$ cat src/rtl/msrh_lsu_pkg.sv
// Shared LSU types for the store-buffer issue path: line-request entry, access size, strobe helper.
package msrh_lsu_pkg;

  localparam int unsigned ST_BUF_WIDTH = 128;
  localparam int unsigned PADDR_W      = 40;
  localparam int unsigned XLEN_W       = 64;
  localparam int unsigned SB_B         = ST_BUF_WIDTH / 8;
  localparam int unsigned SB_OFF_W     = $clog2(SB_B);

  typedef enum logic [1:0] {
    SizeB = 2'd0,
    SizeH = 2'd1,
    SizeW = 2'd2,
    SizeD = 2'd3
  } mem_size_t;

  typedef struct packed {
    logic [PADDR_W-1:0]      paddr;
    logic [SB_B-1:0]         strb;
    logic [ST_BUF_WIDTH-1:0] data;
  } stbuf_issue_entry_t;

  function automatic logic [SB_B-1:0] gen_line_strb(input logic [SB_OFF_W-1:0] off,
                                                    input mem_size_t size);
    logic [SB_B-1:0] base;
    unique case (size)
      SizeB:   base = SB_B'(8'h01);
      SizeH:   base = SB_B'(8'h03);
      SizeW:   base = SB_B'(8'h0f);
      default: base = SB_B'(8'hff);
    endcase
    return base << off;
  endfunction

endpackage

$ cat src/rtl/msrh_stbuf_issue_align.sv
// Places a right-justified store into its byte lanes of a store-buffer line request.
module msrh_stbuf_issue_align
  import msrh_lsu_pkg::*;
(
  input  logic [PADDR_W-1:0] paddr_i,
  input  logic [1:0]         size_i,
  input  logic [XLEN_W-1:0]  data_i,
  output stbuf_issue_entry_t entry_o
);

  logic [SB_OFF_W-1:0]     off;
  logic [ST_BUF_WIDTH-1:0] data_wide;

  assign off       = paddr_i[SB_OFF_W-1:0];
  assign data_wide = ST_BUF_WIDTH'(data_i);

  always_comb begin
    entry_o       = '0;
    entry_o.paddr = {paddr_i[PADDR_W-1:SB_OFF_W], {SB_OFF_W{1'b0}}};
    entry_o.strb  = gen_line_strb(off, mem_size_t'(size_i));
    entry_o.data  = data_wide << {off, 3'b000};
  end

endmodule

$ cat src/rtl/msrh_stbuf_issue.sv
// In-order store-buffer request FIFO fed by the STQ commit port.
// Define MSRH_STBUF_ISSUE_COALESCE_EN to merge same-line stores into the tail entry.
module msrh_stbuf_issue
  import msrh_lsu_pkg::*;
#(
  parameter int unsigned DEPTH        = 4,
  parameter int unsigned ST_BUF_WIDTH = msrh_lsu_pkg::ST_BUF_WIDTH,
  parameter int unsigned PADDR_W      = msrh_lsu_pkg::PADDR_W,
  parameter int unsigned XLEN_W       = msrh_lsu_pkg::XLEN_W
) (
  input  logic                      i_clk,
  input  logic                      i_reset,
  input  logic                      i_commit_valid,
  output logic                      o_commit_ready,
  input  logic [PADDR_W-1:0]        i_commit_paddr,
  input  logic [1:0]                i_commit_size,
  input  logic [XLEN_W-1:0]         i_commit_data,
  output logic                      o_stbuf_valid,
  output logic [PADDR_W-1:0]        o_stbuf_paddr,
  output logic [ST_BUF_WIDTH/8-1:0] o_stbuf_strb,
  output logic [ST_BUF_WIDTH-1:0]   o_stbuf_data,
  input  logic                      i_stbuf_accept,
  output logic                      o_empty
);

  localparam int unsigned PtrW = $clog2(DEPTH);
  localparam int unsigned CntW = PtrW + 1;

  stbuf_issue_entry_t mem_q [DEPTH];
  logic [PtrW-1:0]    wr_ptr_q, wr_ptr_d, rd_ptr_q, rd_ptr_d, tail_ptr;
  logic [CntW-1:0]    count_q, count_d;

  stbuf_issue_entry_t aligned, merged, wr_entry;
  logic               push, pop, merge, alloc;
  logic [PtrW-1:0]    wr_idx;

  msrh_stbuf_issue_align u_align (
    .paddr_i (i_commit_paddr),
    .size_i  (i_commit_size),
    .data_i  (i_commit_data),
    .entry_o (aligned)
  );

  assign o_commit_ready = (count_q < CntW'(DEPTH));
  assign o_stbuf_valid  = (count_q != '0);
  assign o_empty        = (count_q == '0);

  assign push     = i_commit_valid & o_commit_ready;
  assign pop      = o_stbuf_valid & i_stbuf_accept;
  assign tail_ptr = wr_ptr_q - PtrW'(1);

`ifdef MSRH_STBUF_ISSUE_COALESCE_EN
  assign merge = push && (count_q >= CntW'(2)) && !(pop && (tail_ptr == rd_ptr_q)) &&
                 (mem_q[tail_ptr].paddr == aligned.paddr);
`else
  assign merge = 1'b0;
`endif
  assign alloc = push & ~merge;

  // Newer store wins on overlapping bytes.
  always_comb begin
    merged      = mem_q[tail_ptr];
    merged.strb = merged.strb | aligned.strb;
    for (int i = 0; i < int'(SB_B); i++) begin
      if (aligned.strb[i]) merged.data[8*i +: 8] = aligned.data[8*i +: 8];
    end
  end

  assign wr_entry = merge ? merged : aligned;
  assign wr_idx   = merge ? tail_ptr : wr_ptr_q;

  always_comb begin
    wr_ptr_d = wr_ptr_q + (alloc ? PtrW'(1) : PtrW'(0));
    rd_ptr_d = rd_ptr_q + (pop ? PtrW'(1) : PtrW'(0));
    count_d  = count_q;
    if (alloc && !pop)      count_d = count_q + CntW'(1);
    else if (!alloc && pop) count_d = count_q - CntW'(1);
  end

  always_ff @(posedge i_clk) begin
    if (i_reset) begin
      count_q  <= '0;
      wr_ptr_q <= '0;
      rd_ptr_q <= '0;
    end else begin
      count_q  <= count_d;
      wr_ptr_q <= wr_ptr_d;
      rd_ptr_q <= rd_ptr_d;
    end
  end

  always_ff @(posedge i_clk) begin
    if (!i_reset && push) mem_q[wr_idx] <= wr_entry;
  end

  assign o_stbuf_paddr = mem_q[rd_ptr_q].paddr;
  assign o_stbuf_strb  = mem_q[rd_ptr_q].strb;
  assign o_stbuf_data  = mem_q[rd_ptr_q].data;

  // The STQ only commits naturally aligned stores, so none may straddle a line.
  logic [SB_OFF_W:0] end_byte;
  assign end_byte = {1'b0, i_commit_paddr[SB_OFF_W-1:0]} + ((SB_OFF_W+1)'(1) << i_commit_size);

  a_no_line_cross: assert property (@(posedge i_clk) disable iff (i_reset)
    i_commit_valid |-> (end_byte <= (SB_OFF_W+1)'(SB_B)));

endmodule
$ cat config.mk
export PLATFORM = ihp-sg13g2
export DESIGN_NAME = msrh_stbuf_issue
export DESIGN_NICKNAME = d
export VERILOG_FILES = /design/src/rtl/msrh_lsu_pkg.sv /design/src/rtl/msrh_stbuf_issue_align.sv /design/src/rtl/msrh_stbuf_issue.sv
export SDC_FILE = /design/constraint.sdc
export NUM_CORES = 1
export LEC_CHECK = 0
export BUFFER_PORTS_ARGS = -buffer_cell sg13g2_buf_2
export CAP_MARGIN = 20
export CORE_ASPECT_RATIO = 0.8
export CORE_MARGIN = 20
export CORE_UTILIZATION = 65
export CTS_CLUSTER_DIAMETER = 100
export CTS_CLUSTER_SIZE = 5
export DETAILED_ROUTE_END_ITERATION = 8
export GPL_TIMING_DRIVEN = 1
export PLACE_DENSITY_LB_ADDON = 0.05
export SYNTH_ARGS = -nofsm -noshare
export SYNTH_HDL_FRONTEND = slang
export SYNTH_SLANG_ARGS = --single-unit
$ cat constraint.sdc
create_clock -name i_clk -period 2.6 [get_ports i_clk]
set_input_delay 0.52 -clock i_clk [delete_from_list [all_inputs] [get_ports i_clk]]
set_output_delay 0.52 -clock i_clk [all_outputs]
set_load 0.01 [all_outputs]
# Yosys cells after proc, flatten, opt, wreduce, memory -nomap -nowiden
# Memory sizes are Yosys's and may differ from the RTL's. A register that Yosys moved wholly into a read port is not among the register bits.
# Cells that the tools add are included.
# word_totals
reg_bits,7
memories,1
ramBits,720
word_cells,33
# classes
n_shift,2
n_mux,8
add_sub_neg,4
eq_ne,2
bitwise,2
magnitude_cmp,1
reduce_logical,10
# memory_table
memory,depth,word_bits,read_ports,rd_ports_with_merged_regs,wr,line,text
mem_q,4,180,1,1,1,msrh_stbuf_issue.sv:29,stbuf_issue_entry_t mem_q [DEPTH];
# op_table
operator,n
$shl A64 B7 Y128,1
$pmux W8 S3,1
$shl A8 B4 Y16,1
$mux W3,2
$add A2 B1 Y2,2
$mux W1,4
$add A3 B1 Y3 const B,1
$logic_and A1 B1 Y1,3
$logic_not A1 Y1,3
$logic_not A3 Y1,1
$lt A3 B3 Y1 const B,1
$reduce_bool A3 Y1,1
$sub A3 B1 Y3 const B,1
$and A1 B1 Y1,2
$eq A2 B1 Y1 const B,1
$eq A2 B2 Y1 const B,1
$logic_not A2 Y1,1
$mux W2,1
$reduce_bool A2 Y1,1

# Depth between registers and ports, before layout
# Gate-level depths: netlist (run 1).
# logic_depth
ltp_word,6
depth_mapped,10

# Modules after synthesis
# A second synthesis (run 1) with hierarchy kept.
# hier_totals
hier_cells,2461
hier_area_um2,67288.6
# by_module_without_submodules
module,instances,seq_area_each_um2,area_each_um2,cells_each
msrh_stbuf_issue,1,36398.7,59935.0,1843
msrh_stbuf_issue_align,1,0.0,7353.6,618

# Worst setup path after synthesis (run 1)
# OpenSTA, ideal clock, no wires.
# synth_timing
path_kind,in2reg
startpoint,input port i_commit_paddr[0]
endpoint,memory mem_q[1][134] (netlist bit)
t_required_ps,2473
n_path_buf,5
path_slack_ps,1127
path_stages,9
arrival_time_ps,1346
setup_time_ps,127
path_cell_list,buf_8 -> buf_16 -> buf_16 -> and2_2 -> buf_8 -> a221oi_1 -> nand3_1 -> buf_4 -> o21ai_1
# synth_between
elab_chain_len,1
# synth_lines
item,line,text
start: declaration,msrh_stbuf_issue.sv:15,"input logic [PADDR_W-1:0] i_commit_paddr,"
$shl A8 B4 Y16,msrh_lsu_pkg.sv:32,return base << off;
end: declaration,msrh_stbuf_issue.sv:29,
# No other way between the ends.

==> results.toml, run 1 <==
[clock_tree]
hold_buffers = 0
cts_buffer_depth = 4
h-tree-depth = 5
cts.sinks = 727
cts_root_buffer = "buf_16"
clk_pin_slew_ns = 0.02
cts_resized = 0
clk_latency_ns = 0.43
numCtsBuffers = 195
cts_setup_buffers = 0
cts_tree = "done"

[worst_setup_path]
required_ns = 2.08
crit_arrival_ns = 1.87
cp-start-kind = "flip-flop"
crit_fanout = 8
slowest_stage = "dfrbpq_1"
path_cells = "buf_4 > buf_2 > buf_2 > mux4_1 > buf_2"
max_stage_delay_ns = 0.42
cp-end-kind = "output port"
cpMostUsedCell = "buf_2"
path_delay_family = "buffers and inverters"
crit_buf_inv = 4
criticalPathCategory = "reg -> out"

[yosys]
ys_top_cells_by_area = "dfrbpq_1, mux4_1, mux2_1"
synth_top_area_cell = "dfrbpq_1"
synthCells = 3398
synth_top_area_frac = 0.519
synth-seq-cells = 727
ys_types = 39
yosys_warnings = 1
ys_seq_area_frac = 0.519
synth.most_common_cell = "dfrbpq_1"
synth_common_cells = "dfrbpq_1, nand2_1, o21ai_1, mux2_1, mux4_1"
synth_ff_type = "dfrbpq_1"
syn_avg_cell_area_um2 = 20.2
netlist_area_um2 = 68700

[timing]
min_period_over_period = 0.919
hold_violations = 0
rsz0062_at_grt = "false"
worst_clock_skew_ns = 0.0326
max_slew_margin = 0.771
slew_violations = 0
tightest_slew_ns = 0.574
period_minus_slack_ns = 2.39
setup_viol = 0
timing.fmax_ghz = 0.419
drv_fanout = 1
finalSetupTns_ns = 0

[final_layout]
syn2layout_area_growth_pct = 23.1
drive_gt1_frac = 0.136
instances_no_fill = 4616
fin_nets = 4713
finish.utilization = 0.811
n_antenna_cell = 0
final_area_um2 = 84500

[floorplan]
ios = 297
dieArea_um2 = 133000
n_tap_cell = 0
start_util = 0.659
coreArea_um2 = 104000
die_h_um = 331
placementRows = 76
die_w_um = 403

[hold_path]
hold_class = "reg -> reg"

[pwr]
vdd_ir_drop_max_uv = 10900
finalPower_w = 0.0392
p_sw_w = 0.00730
internal-power_w = 0.0319
seqPwrFrac = 0.484
leakage_nw = 1950
combPwrFrac = 0.106
pwr-share-clk = 0.410
power_density_nw_per_um2 = 464
switching_share = 0.186

[status]
violations = "max-fanout violations"
run_status = "finished with violations"

[place]
dp_cells = 4406
gpl.final_weighted_congestion = 0.572
place_hpwl_um = 119000
dpl_cell_area_um2 = 75000
port_buffers = 292

[detailed_routing]
wl_per_cell_um = 34.2
drtAntennaViolNets = 0
dr.pass1.iters = 5
drcViolationCount = 0
totalWireLength_um = 158000
drt_iter0_markers = 2117
vias = 29700
viasPerCell = 6.42

[global_routing]
overflow = 0
grt_max_degree = 17
grt_pass1_vias = 29800
grt_usage = 0.150
grt_pass1_wl_um = 232000
grt_antenna_before_repair = 0

[run]
cap_viol_max_count = 0
## per-stage QoR
step | setup WS [ns] | hold slack (ns)
final | 0.211 | 0.280
after global routing | 0.0365 | 0.162
after CTS | 0.144 | 0.266
after detailed placement | 0.227 | 0.276
after global placement | 0.323 | 0.270
after floorplan | 1.13 | 0.262
## power groups by stage
stage	logic, W	registers (W)	clock network [W]
final	0.00417	0.0190	0.0161
after detailed placement	0.00408	0.0191	0
after CTS	0.00415	0.0190	0.0161
after global routing	0.00454	0.0191	0.0166
after floorplan	0.00294	0.0188	0
after global placement	0.00399	0.0190	0
## sequential cells by signal, indices dropped and copies added (netlist names)
register	flops
mem_q	720
rd_ptr_q	2
count_q	3
wr_ptr_q	2
## metal layers
| metal | wire length (µm) | up-vias | track usage | part of all wire |
|---|---|---|---|---|
| Metal1 | - | 14400 | - | - |
| Metal2 | 80100 | 14100 | 0.375 | 0.51 |
| Metal3 | 68800 | 1138 | 0.235 | 0.44 |
| Metal4 | 8510 | 26 | 0.00387 | 0.054 |
| Metal5 | 250 | - | 0.000277 | 0.0016 |
## cells in the final DEF (no fill, tap or decap), types with 6 or more instances in the layout
master / n
buf_16: 209
buf_8: 6
nor3_1: 33
mux2_1: 278
nand2b_1: 36
o21ai_1: 516
buf_4: 14
mux4_1: 196
nand3_1: 181
a22oi_1: 75
nand2_2: 24
and4_1: 17
dfrbpq_1: 727
a21oi_1: 34
inv_1: 49
and2_1: 27
tiehi: 727
and3_1: 32
nor4_2: 8
buf_1: 363
nor4_1: 9
nor2b_1: 35
a221oi_1: 21
nor2_1: 21
nand3b_1: 39
nand2_1: 551
buf_2: 351
nor2_2: 8
## cell type report
cell class              instances  area (µm²)
flip-flops and latches        727       35600
clock buffers                 210        9500
tie cells                     731        5310
repair buffers                733        6140
fillers                      3643       19700
multi-input cells            2165       27700
inverters                      50         274
## final timing paths
| kind | startpoint | end | slack [ns] | cells after the start |
|---|---|---|---|---|
| max | rd_ptr_q[0] | o_stbuf_data[16] | 0.21 | 5 |
| min | mem_q[1][123] | mem_q[1][123] | 0.28 | 2 |
| min reg2reg | mem_q[1][123] | mem_q[1][123] | 0.28 | 2 |
| max reg2reg | count_q[2] | mem_q[0][47] | 0.55 | 6 |
## worst reg2reg max path: stages (launching register included)
cell and delay (ns):
dfrbpq_1 0.24, nand2b_1 0.27, buf_1 0.21, nor3_2 0.38
nand2_1 0.43, buf_1 0.26, o21ai_1 0.14
## kinds of logic (layout without fill, tap and decap cells)
kind of cell | count (synthesis) | in the layout | share of synthesized area
compound gates | 649 | 649 | 0.0895
xor+xnor | 4 | 4 | 0.000846
buf+inv | 504 | 993 | 0.0775
flops | 727 | 727 | 0.519
mux | 478 | 478 | 0.183
other cells | 2 | 731 | 0.000211
simple gates | 1034 | 1034 | 0.130
(Power assumes the default switching activity.)
==> run 2: changes to the inputs <==
--- a/config.mk
+++ b/config.mk
@@ -8,7 +8,7 @@
 export BUFFER_PORTS_ARGS = -buffer_cell sg13g2_buf_2
 export CAP_MARGIN = 20
 export CORE_ASPECT_RATIO = 0.8
-export CORE_MARGIN = 20
+export CORE_MARGIN = 17
 export CORE_UTILIZATION = 65
 export CTS_CLUSTER_DIAMETER = 100
 export CTS_CLUSTER_SIZE = 5
==> run 2 against run 1 <==
The flow still finishes with violations (max-fanout violations). Global-route usage up 0.54 points. Hold slack worse by 0.00086 ns. Clock skew down 0.023 ns. First-iteration DRC count up 3.4%. Routed wire length up 0.14%. Register-to-register slack better by 0.03 ns. Final area about the same. Sequential power about the same. Combinational power about the same. Critical endpoint is now o_stbuf_data[112].
==> results.toml, run 2 (synthesis results as in run 1) <==
[floorplan]
coreArea_um2 = 104000
die_h_um = 325
start_util = 0.659
dieArea_um2 = 129000
ios = 297
placementRows = 76
die_w_um = 397
n_tap_cell = 0

[worst_setup_path]
cp-start-kind = "flip-flop"
r2r_end = "mem_q[2][147]"
cp-end-kind = "output port"
rr_startpoint = "count_q[2]"
rr_worst_depth = 6
criticalPathCategory = "reg -> out"
crit_start = "rd_ptr_q[0]"
crit_fanout = 8
required_ns = 2.08
regToRegSetupSlack_ns = 0.58
crit_arrival_ns = 1.85

[timing]
holdWs_ns = 0.279
finalSetupTns_ns = 0
timing.fmax_ghz = 0.421
period_minus_slack_ns = 2.37
hold_violations = 0
worst_clock_skew_ns = 0.00931
drv_fanout = 1
tightest_slew_ns = 0.532
rsz0062_at_grt = "false"
setup_viol = 0
min_period_over_period = 0.913
max_slew_margin = 0.788
slew_violations = 0

[global_routing]
grt_usage = 0.155
grt_pass1_vias = 30000
grt_antenna_before_repair = 0
grt_pass1_wl_um = 234000
overflow = 0
grt_max_degree = 17

[clock_tree]
cts.sinks = 727
hold_buffers = 0
cts_setup_buffers = 0
clk_pin_slew_ns = 0.02
cts_resized = 0
numCtsBuffers = 195
h-tree-depth = 5
cts_buffer_depth = 4
cts_root_buffer = "buf_16"
clk_latency_ns = 0.41
cts_tree = "done"

[detailed_routing]
dr.pass1.iters = 6
viasPerCell = 6.45
drt_iter0_markers = 2188
vias = 29800
wl_per_cell_um = 34.2
drtAntennaViolNets = 0
totalWireLength_um = 158000
drcViolationCount = 0

[pwr]
seqPwrFrac = 0.484
power_density_nw_per_um2 = 464
finalPower_w = 0.0393
pwr-share-clk = 0.410
internal-power_w = 0.0319
p_sw_w = 0.00734
combPwrFrac = 0.106
vdd_ir_drop_max_uv = 17600
leakage_nw = 1940
switching_share = 0.187

[final_layout]
fin_nets = 4712
n_antenna_cell = 0
reg_top3 = "mem_q x720, count_q x3"
fillers = 3700
syn2layout_area_growth_pct = 23.2
finish.utilization = 0.812
largest_reg_flops = 720
final_area_um2 = 84600
final_cell_mix = "dfrbpq_1, tiehi, nand2_1, o21ai_1, buf_1"
drive_gt1_frac = 0.136
top_register = "mem_q"

[hold_path]
hold_depth = 2
worst_hold_path.endpoint = "mem_q[1][129]"
hold_class = "reg -> reg"
min_from = "mem_q[1][129]"

[status]
run_status = "finished with violations"
violations = "max-fanout violations"

[place]
gpl.final_weighted_congestion = 0.550
dpl_cell_area_um2 = 75100
place_hpwl_um = 118000
port_buffers = 292

[run]
cap_viol_max_count = 0
run 2: metrics by stage:
step           setup slack, ns  instances
2_1_floorplan             1.13       4127
3_3_place_gp             0.308       4404
3_5_place_dp             0.299       4405
4_1_cts                  0.131       4616
5_1_grt                 0.0431       4616
6_report                 0.226       4616
run 2: final cells by class:
| class | count | area (µm²) | share of cell area |
|---|---|---|---|
| multi-input cells | 2165 | 27700 | 0.327 |
| tie cells | 731 | 5310 | 0.0627 |
| clock inverters | 2 | 12.7 | 0.000150 |
| flip-flops and latches | 727 | 35600 | 0.421 |
| clock buffers | 209 | 9480 | 0.112 |
| inverters | 50 | 274 | 0.00324 |
| repair buffers | 732 | 6230 | 0.0736 |
run 2: worst max-delay path by stage:
stage,end,depth (start not counted)
global placement,mem_q[2][147],7
global route,o_stbuf_paddr[5],4
floorplan,mem_q[1][134],9
CTS,o_stbuf_paddr[5],4
finish,o_stbuf_data[112],5
detailed placement,mem_q[2][147],7
run 2: power by group through the flow:
stage	logic, W	registers (W)	clock network [W]
after floorplan	0.00294	0.0188	0
after global placement	0.00397	0.0190	0
after detailed placement	0.00407	0.0191	0
after CTS	0.00414	0.0190	0.0161
after global routing	0.00454	0.0191	0.0166
final	0.00417	0.0190	0.0161
run 2: worst max-delay path, stage by stage, from the launching register on:
cell and delay, ns:
dfrbpq_1 0.40, buf_2 0.28, buf_8 0.14, buf_2 0.21, mux4_1 0.31, buf_2 0.10
run 2: metal layers:
metal,routed length (µm),share of wire,vias up,global-route usage
Metal2,81000,0.51,14100,0.387
Metal3,67900,0.43,1172,0.242
Metal1,-,-,14500,-
Metal5,544,0.0034,-,0.00105
Metal4,8470,0.054,37,0.00490
